`src/rtl/instr_fetch.sv`:
```
// Instruction fetch/issue sequencer: holds the pc, reads a one-cycle-latency
// instruction memory, splits each word into opcode/operand fields and strobes
// control_unit once per instruction, advancing or jumping on completion.
module instr_fetch #(
    parameter int unsigned PC_W    = 8,
    parameter logic [7:0]  HALT_OP = 8'hFF
) (
    input  logic            clk,
    input  logic            rst,
    input  logic            start,
    output logic [PC_W-1:0] imem_addr,
    input  logic [15:0]     imem_data,
    input  logic            ins_done,
    input  logic            jump,
    input  logic [PC_W-1:0] jump_addr,
    output logic [7:0]      addr_ins,
    output logic [3:0]      operand1,
    output logic [3:0]      operand2,
    output logic            en,
    output logic [PC_W-1:0] pc,
    output logic            busy,
    output logic            halted
);

    typedef enum logic [2:0] {
        ST_IDLE  = 3'd0,
        ST_FETCH = 3'd1,
        ST_WAIT  = 3'd2,
        ST_ISSUE = 3'd3,
        ST_EXEC  = 3'd4,
        ST_HALT  = 3'd5
    } state_e;

    state_e          state_q;
    logic [PC_W-1:0] pc_q;
    logic [PC_W-1:0] pc_inc_d;
    logic [7:0]      addr_ins_q;
    logic [3:0]      operand1_q;
    logic [3:0]      operand2_q;
    logic            en_q;
    logic            busy_q;
    logic            halted_q;

    // Sequential pc increment; wraps naturally at 2^PC_W.
    always_comb begin
        pc_inc_d = pc_q + PC_W'(1);
    end

    // Sequencer: state, pc, latched fields and registered strobes.
    always_ff @(posedge clk) begin
        if (rst) begin
            state_q    <= ST_IDLE;
            pc_q       <= '0;
            addr_ins_q <= '0;
            operand1_q <= '0;
            operand2_q <= '0;
            en_q       <= 1'b0;
            busy_q     <= 1'b0;
            halted_q   <= 1'b0;
        end else begin
            case (state_q)
                ST_IDLE: begin
                    if (start) begin
                        state_q <= ST_FETCH;
                        busy_q  <= 1'b1;
                    end
                end
                ST_FETCH: begin
                    // imem_addr is already pc; data arrives next cycle.
                    state_q <= ST_WAIT;
                end
                ST_WAIT: begin
                    addr_ins_q <= imem_data[15:8];
                    operand1_q <= imem_data[7:4];
                    operand2_q <= imem_data[3:0];
                    if (imem_data[15:8] == HALT_OP) begin
                        state_q  <= ST_HALT;
                        busy_q   <= 1'b0;
                        halted_q <= 1'b1;
                    end else begin
                        state_q <= ST_ISSUE;
                        en_q    <= 1'b1;
                    end
                end
                ST_ISSUE: begin
                    state_q <= ST_EXEC;
                    en_q    <= 1'b0;
                end
                ST_EXEC: begin
                    if (ins_done) begin
                        pc_q    <= jump ? jump_addr : pc_inc_d;
                        state_q <= ST_FETCH;
                    end
                end
                ST_HALT: begin
                    // Terminal until reset.
                    state_q <= ST_HALT;
                end
                default: begin
                    state_q  <= ST_IDLE;
                    en_q     <= 1'b0;
                    busy_q   <= 1'b0;
                    halted_q <= 1'b0;
                end
            endcase
        end
    end

    assign imem_addr = pc_q;
    assign pc        = pc_q;
    assign addr_ins  = addr_ins_q;
    assign operand1  = operand1_q;
    assign operand2  = operand2_q;
    assign en        = en_q;
    assign busy      = busy_q;
    assign halted    = halted_q;

endmodule

```
`config.mk`:
```
export PLATFORM = asap7
export DESIGN_NAME = instr_fetch
export DESIGN_NICKNAME = d
export VERILOG_FILES = /design/src/rtl/instr_fetch.sv
export SDC_FILE = /design/constraint.sdc
export NUM_CORES = 1
export LEC_CHECK = 0
export BUFFER_PORTS_ARGS = -buffer_cell BUFx2_ASAP7_75t_R
export CAP_MARGIN = 10
export CORE_ASPECT_RATIO = 1.4
export CORE_MARGIN = 1.2
export CORE_UTILIZATION = 50
export CORNER = TC
export CTS_CLUSTER_DIAMETER = 30
export CTS_CLUSTER_SIZE = 30
export DETAILED_ROUTE_END_ITERATION = 10
export GPL_TIMING_DRIVEN = 0
export PLACE_DENSITY = 0.8
export RECOVER_POWER = 25
export REMOVE_ABC_BUFFERS = 1
export SKIP_CTS_REPAIR_TIMING = 1
export SLEW_MARGIN = 25
export SYNTH_ARGS = -nofsm -noshare
export SYNTH_HDL_FRONTEND = slang
export SYNTH_SLANG_ARGS = --single-unit
```
`constraint.sdc`:
```
# times in ps, capacitances in fF
create_clock -name clk -period 260 [get_ports clk]
set_input_delay 13 -clock clk [delete_from_list [all_inputs] [get_ports clk]]
set_output_delay 13 -clock clk [all_outputs]
set_load 0.5 [all_outputs]
```
=== After elaboration in Yosys (flattened, before gate mapping) ===
Cells that the tools add are included.

* Register bits: 30
* Bits of input ports: 29
* Output and inout bits: 35
* Word-level logic and storage cells: 43

* Add/sub/neg operators: 1
* Equal/unequal tests: 10
* Muxes and demuxes: 12
* Bitwise gates (word level): 3
* Reductions and logical operators: 9

{| class="wikitable"
|+ Operators with widths
! kind !! number
|-
| $pmux W3 S6 || 1
|-
| $mux W3 || 3
|-
| $add A8 B1 Y8 const B || 1
|-
| $eq A8 B8 Y1 const B || 1
|-
| $mux W8 || 1
|-
| $ne A2 B2 Y1 const B || 4
|-
| $reduce_and A2 Y1 || 4
|-
| $reduce_or A4 Y1 || 2
|-
| $eq A3 B2 Y1 const B || 2
|-
| $eq A3 B3 Y1 const B || 2
|-
| $reduce_or A5 Y1 || 1
|-
| $mux W1 || 4
|-
| $pmux W1 S2 || 2
|-
| $eq A3 B1 Y1 const B || 1
|-
| $logic_not A3 Y1 || 1
|-
| $not A1 Y1 || 3
|-
| $pmux W1 S3 || 1
|-
| $reduce_and A3 Y1 || 1
|}

=== Depth between registers and ports, before layout ===
Gate-level depths: netlist of run 1.

* Word-level depth: 4
* Gate-level depth with buffers: 7
* Mapped depth without buffers: 4

=== Worst setup path after synthesis of run 1 ===
No wires, ideal clock.

* Path kind: register -> register
* Start point: reg state_q[0]
* End point: reg addr_ins_q[0], in the netlist addr_ins[0]
* Arrival time: 199.7 ps
* Data required time: 239.9 ps
* Slack: 40.2 ps
* Stages on the path, launching flop included: 7
* Buffers on the path: 2
* Clock period less this slack: 219.8 ps
* Cell sequence: DFFHQNx1 INVx2 OR3x1 BUFx6f BUFx6f NAND2x1 OA211x2

* Cells in the longest elaborated chain, start to end: 1

{| class="wikitable"
|+ RTL lines
! what !! RTL line !! text
|-
| from (decl) || 34 || <nowiki>state_e state_q;</nowiki>
|-
| from (signal assigned) || 52 || <nowiki>state_q <= ST_IDLE;</nowiki>
|-
| from (signal assigned) || 64 || <nowiki>state_q <= ST_FETCH;</nowiki>
|-
| from (signal assigned) || 70 || <nowiki>state_q <= ST_WAIT;</nowiki>
|-
| $eq A3 B2 Y1 || 61 || <nowiki>case (state_q)</nowiki>
|-
| to (signal assigned) || 73 || <nowiki>addr_ins_q <= imem_data[15:8];</nowiki>
|-
| to (decl) || 37 || <nowiki>logic [7:0] addr_ins_q;</nowiki>
|}

No other way between the ends.
A chain may end at the register's enable or synchronous reset.

=== Worst setup path after layout of run 1 ===
* Start point: reg state_q[1]
* End point: reg pc_q[7], in the netlist imem_addr[7]

* Cells in the longest elaborated chain, start to end: 2

{| class="wikitable"
|+ RTL lines
! what !! RTL line !! text
|-
| $eq A3 B3 Y1 || 61 ||
|-
| $reduce_and A2 Y1 (no line) || n/a ||
|-
| to (signal assigned) || 91 || <nowiki>pc_q <= jump ? jump_addr : pc_inc_d;</nowiki>
|-
| to (decl) || 35 || <nowiki>logic [PC_W-1:0] pc_q;</nowiki>
|}

No other way between the ends.

==> metrics.yaml, run 1 <==
min_path_type: "primary input to flip-flop"
min_period_over_period_pct: 94.6
vias_per_cell: 5.89
dp_hpwl_um: 336
yosys_warnings: 1
fin_util_pct: 69.5
crit_arrival_ps: 284
drive_gt1_share_pct: 54.6
worstMarginPinSlew_ps: 148
grt_usage_pct: 6.63
n_antenna_cell: 0
final_area_um2: 29.5
fin_skew_ps: 3.55
grt_start_max_net_pins: 27
r2r_cells: 5
required_ps: 299
htree_levels: 2
wl_um: 462
drc: 0
final_nets: 289
synth-async-reset-ratio_pct: 0
power.density_nw_per_um2: 10800
vdd_drop_max_mv: 5.07
rows: 28
power.internal_mw: 0.240
initial_core_util_pct: 52.9
vias: 1861
slew_headroom_pct: 53.9
die_h_um: 10.3
final_cell_mix: "BUFx2 (89), INVx1 (30), DFFHQNx1 (28)"
min_period_ps: 246
synth_top_flop_cell: "DFFHQNx1"
cp-start-kind: "flip-flop"
slew_violations: 0
area_growth_pct: 31.5
end_kind: "flip-flop"
drtIter0Drc: 74
combPwrFrac_pct: 20.0
placed_area_um2: 27.0
place_congestion: 0.496
hold_viol_final: 0
die_x_um: 8.06
dr.pass1.iters: 2
clk_pin_slew_ps: 28
outcome: "complete, no violations"
io_pins: 64
rsz0062_at_grt: "false"
clkSinkCount: 30
worst_skew_pair.late_latency_ps: 49
switchingPower_mw: 0.0788
grt_pass1_wl_um: 749
max_clock_freq_mhz: 4070
wl_per_cell_um: 1.46
whs_path_depth: 4
crit_fanout: 10
synth_area_per_cell_um2: 0.121
yosys.cell_types.count: 23
core_um2: 42.5
worst-setup-path-type: "flip-flop to flip-flop"
ant_nets: 0
grt-ovfl-total: 0
final_common_cell: "BUFx2"
setup_viol: 0
clkPwrFrac_pct: 30.4
numCtsBuffers: 5
drv_cap: 0
postSynthCellCount: 185
syn_area_um2: 22.4
cts_tree: "done"
switching_share_pct: 24.7
clockRootBuffer: "BUFx2"
yosysSeqAreaShare_pct: 39.0
p_seq_share_pct: 49.6
io_buffers: 63
p_leak_nw: 28.1
dieArea_um2: 83.2
synth-seq-cells: 30
nFillCells: 231
grt_pass1_vias: 1730
clock_path_buffers: 2
## stage by stage
stage	std cells	power (mW)	hold WS, ps	TNS, ps	setup WS (ps)
CTS	293	0.314	-21.7	-214	-32.8
detailed placement	286	0.221	36.6	-181	-29.6
global route	316	0.328	1.39	0	5.96
floorplan	165	0.198	7.71	-448	-39.2
finish	316	0.318	2.70	0	14.1
global placement	284	0.220	36.6	-961	-72.0
## final cells by class
cell class	count	area [um^2]	share of cell area [%]
Multi-Input combinational cell	103	10.3	34.9
Sequential cell	30	8.78	29.7
Timing Repair Buffer	88	6.59	22.3
Tap cell	56	1.63	5.53
Inverter	32	1.43	4.84
Clock buffer	7	0.773	2.62
## registers in the layout (all words and copies together) (netlist names)
register and count:
operand2 4, operand1 4, halted 1, busy 1
addr_ins 8, state_q 3, en 1, imem_addr 8
## path summary, 6_finish.rpt
check | start | to | slack, ps
setup / recovery | state_q[1]$_SDFFE_PP0P_ | imem_addr[7]$_SDFFE_PP0P_ | 14
hold / removal | jump_addr[6] | imem_addr[6]$_SDFFE_PP0P_ | 3
setup reg to reg | state_q[1]$_SDFFE_PP0P_ | imem_addr[7]$_SDFFE_PP0P_ | 14
hold reg to reg | halted$_SDFFE_PP0P_ | halted$_SDFFE_PP0P_ | 67
## critical path: stages (launching register included)
cell,delay (ps)
DFFHQNx1,83
INVx1,29
OR3x1,58
AO21x1,33
AOI21x1,12
BUFx2,19
## power groups by stage
stage	clock [mW]	combinational [mW]	sequential, mW
after floorplan	0	0.0351	0.163
after global placement	0	0.0563	0.164
after detailed placement	0	0.0575	0.164
after CTS	0.0977	0.0579	0.158
after global routing	0.102	0.0677	0.159
final	0.0968	0.0636	0.158
## synthesized netlist by cell type (2+ instances only)
master	instances	area (um^2)
AND2x2	2	0.175
AND3x1	4	0.350
AND4x1	3	0.306
AO21x1	12	1.05
AOI21x1	4	0.467
BUFx2	11	0.802
BUFx3	4	0.350
BUFx6f	3	0.437
DFFHQNx1	30	8.75
INVx1	30	1.31
INVx2	2	0.117
NAND2x1	23	2.01
OA211x2	22	2.57
OA21x2	16	1.63
OAI21x1	4	0.467
OR2x2	2	0.175
OR3x1	4	0.350
OR4x1	3	0.306
OR5x1	2	0.233
## cell families after synthesis
family	count (synthesis)	share of synthesized area, %
DFF	30	39.0
buffers and inverters	52	15.1
AOI/OAI and AO/OA	58	27.6
and+or+nand+nor	45	18.3
## per-layer routing
| layer | routed length [um] | up-vias | global-route usage, % | part of all wire [%] |
|---|---|---|---|---|
| M6 | 0 | 0 | 0 | 0 |
| M1 | - | 760 | - | - |
| M7 | 0 | - | 0 | 0 |
| M3 | 208 | 112 | 12.0 | 45 |
| M2 | 173 | 955 | 13.5 | 37 |
| M5 | 26 | 0 | 3.31 | 5.6 |
| M4 | 52 | 34 | 3.78 | 11 |
Power figures use the tool's default switching activity.
==> run 2, diff against run 1 <==
- ABC_AREA: default -> 1
- CORE_UTILIZATION: 50 -> 51
- PLACE_DENSITY: 0.8 -> 0.81
==> run 2 against run 1 <==
Against the previous run:
- sequential power grew 4%
- global-route usage shrank 0.080 points
- setup slack lost 0.59 ps
- final cell count grew 8.9%
- worst hold slack lost 1.7 ps
- register-to-register slack is essentially flat
- design area grew 7.5%
- sequential share of layout area shrank 2.1 points
- count of clock-buffer cells in the layout is the same
- critical path depth grew 1
- area after synthesis grew 7.4%
- combinational power grew 48%
- critical path type unchanged
- critical endpoint is now busy$_SDFFE_PP0P_
- largest power group unchanged
- highest routed layer unchanged
==> metrics.yaml, run 2 <==
nFillCells: 251  # +8.7%
power.density_nw_per_um2: 10400  # -4.0%
rows: 29  # +3.6%
clkSinkCount: 30  # unchanged
yosys_warnings: 1  # unchanged
worst_skew_pair.late_latency_ps: 49  # about the same
r2r_start: "state_q[2]$_SDFFE_PP0P_"
synth_largest_area_cell: "DFFHQNx1"
power.internal_mw: 0.233  # -2.5%
drtIter0Drc: 2  # -97%
yosys.area.top_type_share_pct: 36.3  # -2.7 points
drive_gt1_share_pct: 56.3  # +1.7 points
min_period_over_period_pct: 94.8  # +0.23 points
synth-async-reset-ratio_pct: 0  # unchanged
whs_path_depth: 3  # -1
wl_m3_um: 229  # +10%
grt_usage_pct: 6.55  # -0.080 points
drc: 0  # unchanged
clock_path_buffers: 2  # unchanged
synth_area_leaders: "DFFHQNx1 (36%), OA21x2 (18%), OAI21x1 (6.8%), INVx1 (6.4%), NAND2x1 (5.8%)"
max_clock_freq_mhz: 4060  # -0.24%
wl_per_cell_um: 1.42  # -2.6%
dp_hpwl_um: 346  # +3.0%
dr.pass1.iters: 2  # unchanged
switchingPower_mw: 0.0951  # +21%
ant_nets: 0  # unchanged
wl_um: 490  # +6.1%
vdd_drop_max_mv: 4.73  # -6.8%
grt_start_max_net_pins: 24  # -11%
grt_pass1_wl_um: 735  # -1.9%
initial_core_util_pct: 53.8  # +0.92 points
outcome: "complete, no violations"
die_h_um: 10.5  # +2.0%
min_period_ps: 246  # +0.585 ps
die_x_um: 8.21  # +1.8%
dieArea_um2: 86.5  # +3.9%
p_total_mw: 0.329  # +3.2%
drv_cap: 0  # unchanged
htree_levels: 2  # unchanged
io_buffers: 63  # unchanged
place_congestion: 0.483  # -2.7%
numCtsBuffers: 5  # unchanged
crit_arrival_ps: 282  # -2 ps
min_from: "rst"
n_antenna_cell: 0  # unchanged
cts_tree: "done"
worstMarginPinSlew_ps: 196  # +48.3 ps
slew_headroom_pct: 38.8  # -15 points
vias_per_cell: 5.62  # -4.5%
hold_viol_final: 0  # unchanged
slew_violations: 0  # unchanged
yosysMostFrequentCell: "OA21x2"
synth_area_per_cell_um2: 0.119  # -1.6%
rsz0062_at_grt: "false"
whs_endpoint: "state_q[1]$_SDFFE_PP0P_"
grt-ovfl-total: 0  # unchanged
core_um2: 44.8  # +5.6%
worst-setup-path-type: "flip-flop to flip-flop"
combPwrFrac_pct: 28.7  # +8.7 points
vias: 1934  # +3.9%
min_path_type: "primary input to flip-flop"
yosysSeqAreaShare_pct: 36.3  # -2.7 points
required_ps: 296  # -3 ps
routed-wl-m4_um: 62  # +19%
syn_area_um2: 24.1  # +7.4%
yosys.cell_types.count: 24  # +4.3%
crit_fanout: 19  # +9
reg2reg_slack_ps: 14  # about the same
final_nets: 315  # +9.0%
io_pins: 64  # unchanged
fin_skew_ps: 3.36  # -0.193 ps
r2r-end: "busy$_SDFFE_PP0P_"
postSynthCellCount: 202  # +9.2%
p_leak_nw: 30.1  # +7.0%
final_common_cell: "BUFx2"
final_cell_mix: "BUFx2 (98), OA21x2 (43), INVx1 (35)"
clkPwrFrac_pct: 21.4  # -9.0 points
cp-start-kind: "flip-flop"
r2r_cells: 6  # +1
synth-seq-cells: 30  # unchanged
clockRootBuffer: "BUFx2"
switching_share_pct: 28.9  # +4.2 points
hold_ws_ps: 1.03  # -1.67 ps
grt_pass1_vias: 1760  # +1.7%
end_kind: "flip-flop"
p_seq_share_pct: 49.9  # +0.3 points
area_growth_pct: 31.6  # about the same
synth.top_cells.by_count: "OA21x2 (43), INVx1 (35), DFFHQNx1 (30), NAND2x1 (16), NOR2x1 (15)"
clk_pin_slew_ps: 27  # about the same
setup_viol: 0  # unchanged
synth_top_flop_cell: "DFFHQNx1"
wl_m2_um: 176  # +1.7%
run 2: cell types whose count changed after synthesis, moves of 4 or more:
cell,previous run,this run
AOI21x1,4,8
INVx1,30,35
OA21x2,16,43
OA211x2,22,0
AO21x1,12,4
NOR2x1,1,15
OAI21x1,4,14
NAND2x1,23,16
AND2x2,2,6
run 2: how the worst max path moves through the flow:
| stage | slack (ps) | to | cells after the start | startpoint |
|---|---|---|---|---|
| finish | 14 | busy$_SDFFE_PP0P_ | 6 | state_q[2]$_SDFFE_PP0P_ |
| global placement | -16 | imem_addr[7]$_SDFFE_PP0P_ | 6 | state_q[1]$_SDFFE_PP0P_ |
| CTS | -16 | imem_addr[7]$_SDFFE_PP0P_ | 6 | state_q[1]$_SDFFE_PP0P_ |
| floorplan | 4 | imem_addr[7]$_SDFFE_PP0P_ | 6 | state_q[1]$_SDFFE_PP0P_ |
| global route | 2 | busy$_SDFFE_PP0P_ | 6 | state_q[2]$_SDFFE_PP0P_ |
| detailed placement | -16 | imem_addr[7]$_SDFFE_PP0P_ | 6 | state_q[1]$_SDFFE_PP0P_ |
run 2: per-layer routing:
layer / part of all wire (%) / track usage, %
M6: 0 / 0
M3: 47 / 12.1
M4: 13 / 4.31
M7: 0 / 0
M5: 4.5 / 2.91
M2: 36 / 13.1
run 2: area by class of cell:
cell class	count	area, um^2	area share, %
clock buffers	7	0.510	1.61
inverters	38	1.82	5.75
multi-input cells	117	12.0	37.9
flip-flops and latches	30	8.78	27.7
well taps	58	1.69	5.33
repair buffers	94	6.90	21.7
run 2: cell families (layout without fill, tap and decap cells):
kind of cell | after synthesis | in the layout | synth area share [%]
flops | 30 | 30 | 36.3
compound gates | 70 | 70 | 31.2
simple gates | 47 | 47 | 18.6
buf+inv | 55 | 139 | 13.9
run 2: power by group through the flow:
stage	combinational, mW	sequential [mW]	clock, mW
3_3_place_gp	0.0836	0.170	0
5_1_grt	0.0995	0.164	0.0745
6_report	0.0942	0.164	0.0705
3_5_place_dp	0.0839	0.170	0
4_1_cts	0.0845	0.164	0.0712
2_1_floorplan	0.0578	0.169	0
run 2: metrics by stage:
step                      setup WS [ps]  cells  utilization [%]  instance area [um^2]  TNS (ps)
after floorplan                    3.81    185                -                  22.6         0
after global placement            -16.3    306             64.3                  28.8      -189
after detailed placement          -15.8    306             64.3                  28.8      -182
after CTS                         -16.3    313             65.5                  29.3      -201
after global routing               1.58    344             70.8                  31.7         0
final                              13.5    344             70.8                  31.7         0
run 2: critical path, cell delays in order (launching register included):
cell and delay, ps:
DFFHQNx1 80, NAND2x2 19, NOR2x2 38, INVx3 39
OAI21x1 23, OAI21x1 13, AOI21x1 12
==> run 3, diff against run 2 <==
- PLACE_DENSITY: 0.81 -> 0.83
==> run 3 against run 2 <==
Against the previous run:
- the flow now finishes with violations (negative hold slack)
- flip-flop and latch count unchanged
- via count fell by 1.2%
- setup slack improved by 4.1 ps
- total power grew 0.14%
- routed wire length up 1.4%
- register-to-register slack gained 4 ps
- sequential power barely moved
- highest routed layer unchanged
==> metrics.yaml, run 3 (synthesis results as in run 2) <==
vias_per_cell: 5.54  # -1.5%
die_x_um: 8.21  # unchanged
required_ps: 295  # about the same
crit_arrival_ps: 277  # -5 ps
slew_headroom_pct: 41.9  # +3.1 points
hold_viol_final: 1  # +1
final_nets: 316  # +0.32%
drc: 0  # unchanged
clk_pin_slew_ps: 28  # about the same
core_um2: 44.8  # unchanged
vias: 1910  # -1.2%
worstMarginPinSlew_ps: 186  # -9.93 ps
end_kind: "flip-flop"
worst-setup-path-type: "flip-flop to flip-flop"
r2r_start: "state_q[2]$_SDFFE_PP0P_"
io_pins: 64  # unchanged
setup_viol: 0  # unchanged
final-seq-area_um2: 8.78  # unchanged
grt_pass1_wl_um: 768  # +4.5%
dr.pass1.iters: 3  # +1
max_clock_freq_mhz: 4130  # +1.7%
multi_input_area_um2: 12.0  # unchanged
clock_path_buffers: 2  # unchanged
worst_skew_pair.late_latency_ps: 49  # about the same
violations: "negative hold slack"
dp_hpwl_um: 364  # +5.2%
ant_nets: 0  # unchanged
clkSinkCount: 30  # unchanged
final_common_cell: "BUFx2"
min_period_ps: 242  # -4.14 ps
cts_tree: "done"
slew_violations: 0  # unchanged
cp-start-kind: "flip-flop"
grt-ovfl-total: 0  # unchanged
initial_core_util_pct: 53.8  # unchanged
min_period_over_period_pct: 93.2  # -1.6 points
p_total_mw: 0.329  # +0.14%
cpMostUsedCell: "OAI21x1"
io_buffers: 63  # unchanged
grt_pass1_vias: 1819  # +3.4%
final_cell_mix: "BUFx2 (100), OA21x2 (43), INVx1 (35)"
preCtsSetupSlack_ps: -15.4  # +0.413 ps
drive_gt1_share_pct: 56.4  # +0.15 points
dieArea_um2: 86.5  # unchanged
nFillCells: 237  # -5.6%
grt_usage_pct: 6.91  # +0.36 points
slowest_stage: "DFFHQNx1"
min_from: "rst"
power.density_nw_per_um2: 10400  # about the same
place_congestion: 0.497  # +3.0%
rows: 29  # unchanged
fin_ws_ps: 17.7  # +4.14 ps
fin_skew_ps: 4.35  # +0.986 ps
p_leak_nw: 30.1  # about the same
n_antenna_cell: 0  # unchanged
cp_cell_sequence: "NAND2x2 > NOR2x2 > INVx4 > OAI21x1 > OAI21x1 > AOI21x1"
path_delay_family: "flip-flops"
cpPeakStageDelay_ps: 79  # about the same
critPathBufInv: 1  # unchanged
drtIter0Drc: 12  # +10
numCtsBuffers: 5  # unchanged
wl_um: 497  # +1.4%
clockRootBuffer: "BUFx2"
vdd_drop_max_mv: 4.80  # +1.6%
startpoint: "state_q[2]$_SDFFE_PP0P_"
fin_util_pct: 70.9  # +0.16 points
final_area_um2: 31.8  # +0.23%
htree_levels: 2  # unchanged
rsz0062_at_grt: "false"
drv_cap: 0  # unchanged
crit_fanout: 19  # unchanged
area_growth_pct: 31.9
min_path_type: "primary input to flip-flop"
placed_area_um2: 28.8  # unchanged
outcome: "complete, but fails checks"
die_h_um: 10.5  # unchanged
grt_start_max_net_pins: 24  # unchanged
wl_per_cell_um: 1.44  # +1.1%
hold_ws_ps: -0.0589  # -1.09 ps
==> run 3: cell type report <==
type                            instances  share of cell area, %
Sequential cell                        30                   27.6
Timing Repair Buffer                   95                   21.9
Tap cell                               58                   5.32
Clock buffer                            7                   1.61
Inverter                               38                   5.78
Multi-Input combinational cell        117                   37.8
==> run 3: metal layers <==
metal  share of wire [%]  global-route usage (%)  routed length, um
M7                     0                       0                  0
M6                     0                       0                  0
M5                   4.6                    3.11                 23
M4                    11                    4.84                 57
M3                    48                    13.4                237
M2                    36                    12.8                178
==> run 3: report_power, final <==
part	switching (mW)	internal [mW]	total, mW
combinational	0.0447	0.0498	0.0945
sequential	0.00738	0.156	0.164
clock	0.0437	0.0271	0.0709
==> run 3: metrics by stage <==
stage | setup TNS, ps | std cells
after CTS | -147 | 313
after global routing | 0 | 345
after detailed placement | -135 | 306
after floorplan | 0 | 185
final | 0 | 345
after global placement | -179 | 306
==> run 3: worst min-delay path, stage by stage <==
cell,delay (ps)
BUFx2,13
BUFx2,28
AOI21x1,12
==> run 3: final timing paths <==
kind | to | slack [ps] | cells after the start
setup / recovery | busy$_SDFFE_PP0P_ | 18 | 6
hold / removal | state_q[2]$_SDFFE_PP0P_ | -0.06 | 3
setup reg to reg | busy$_SDFFE_PP0P_ | 18 | 6
hold reg to reg | imem_addr[1]$_SDFFE_PP0P_ | 57 | 1
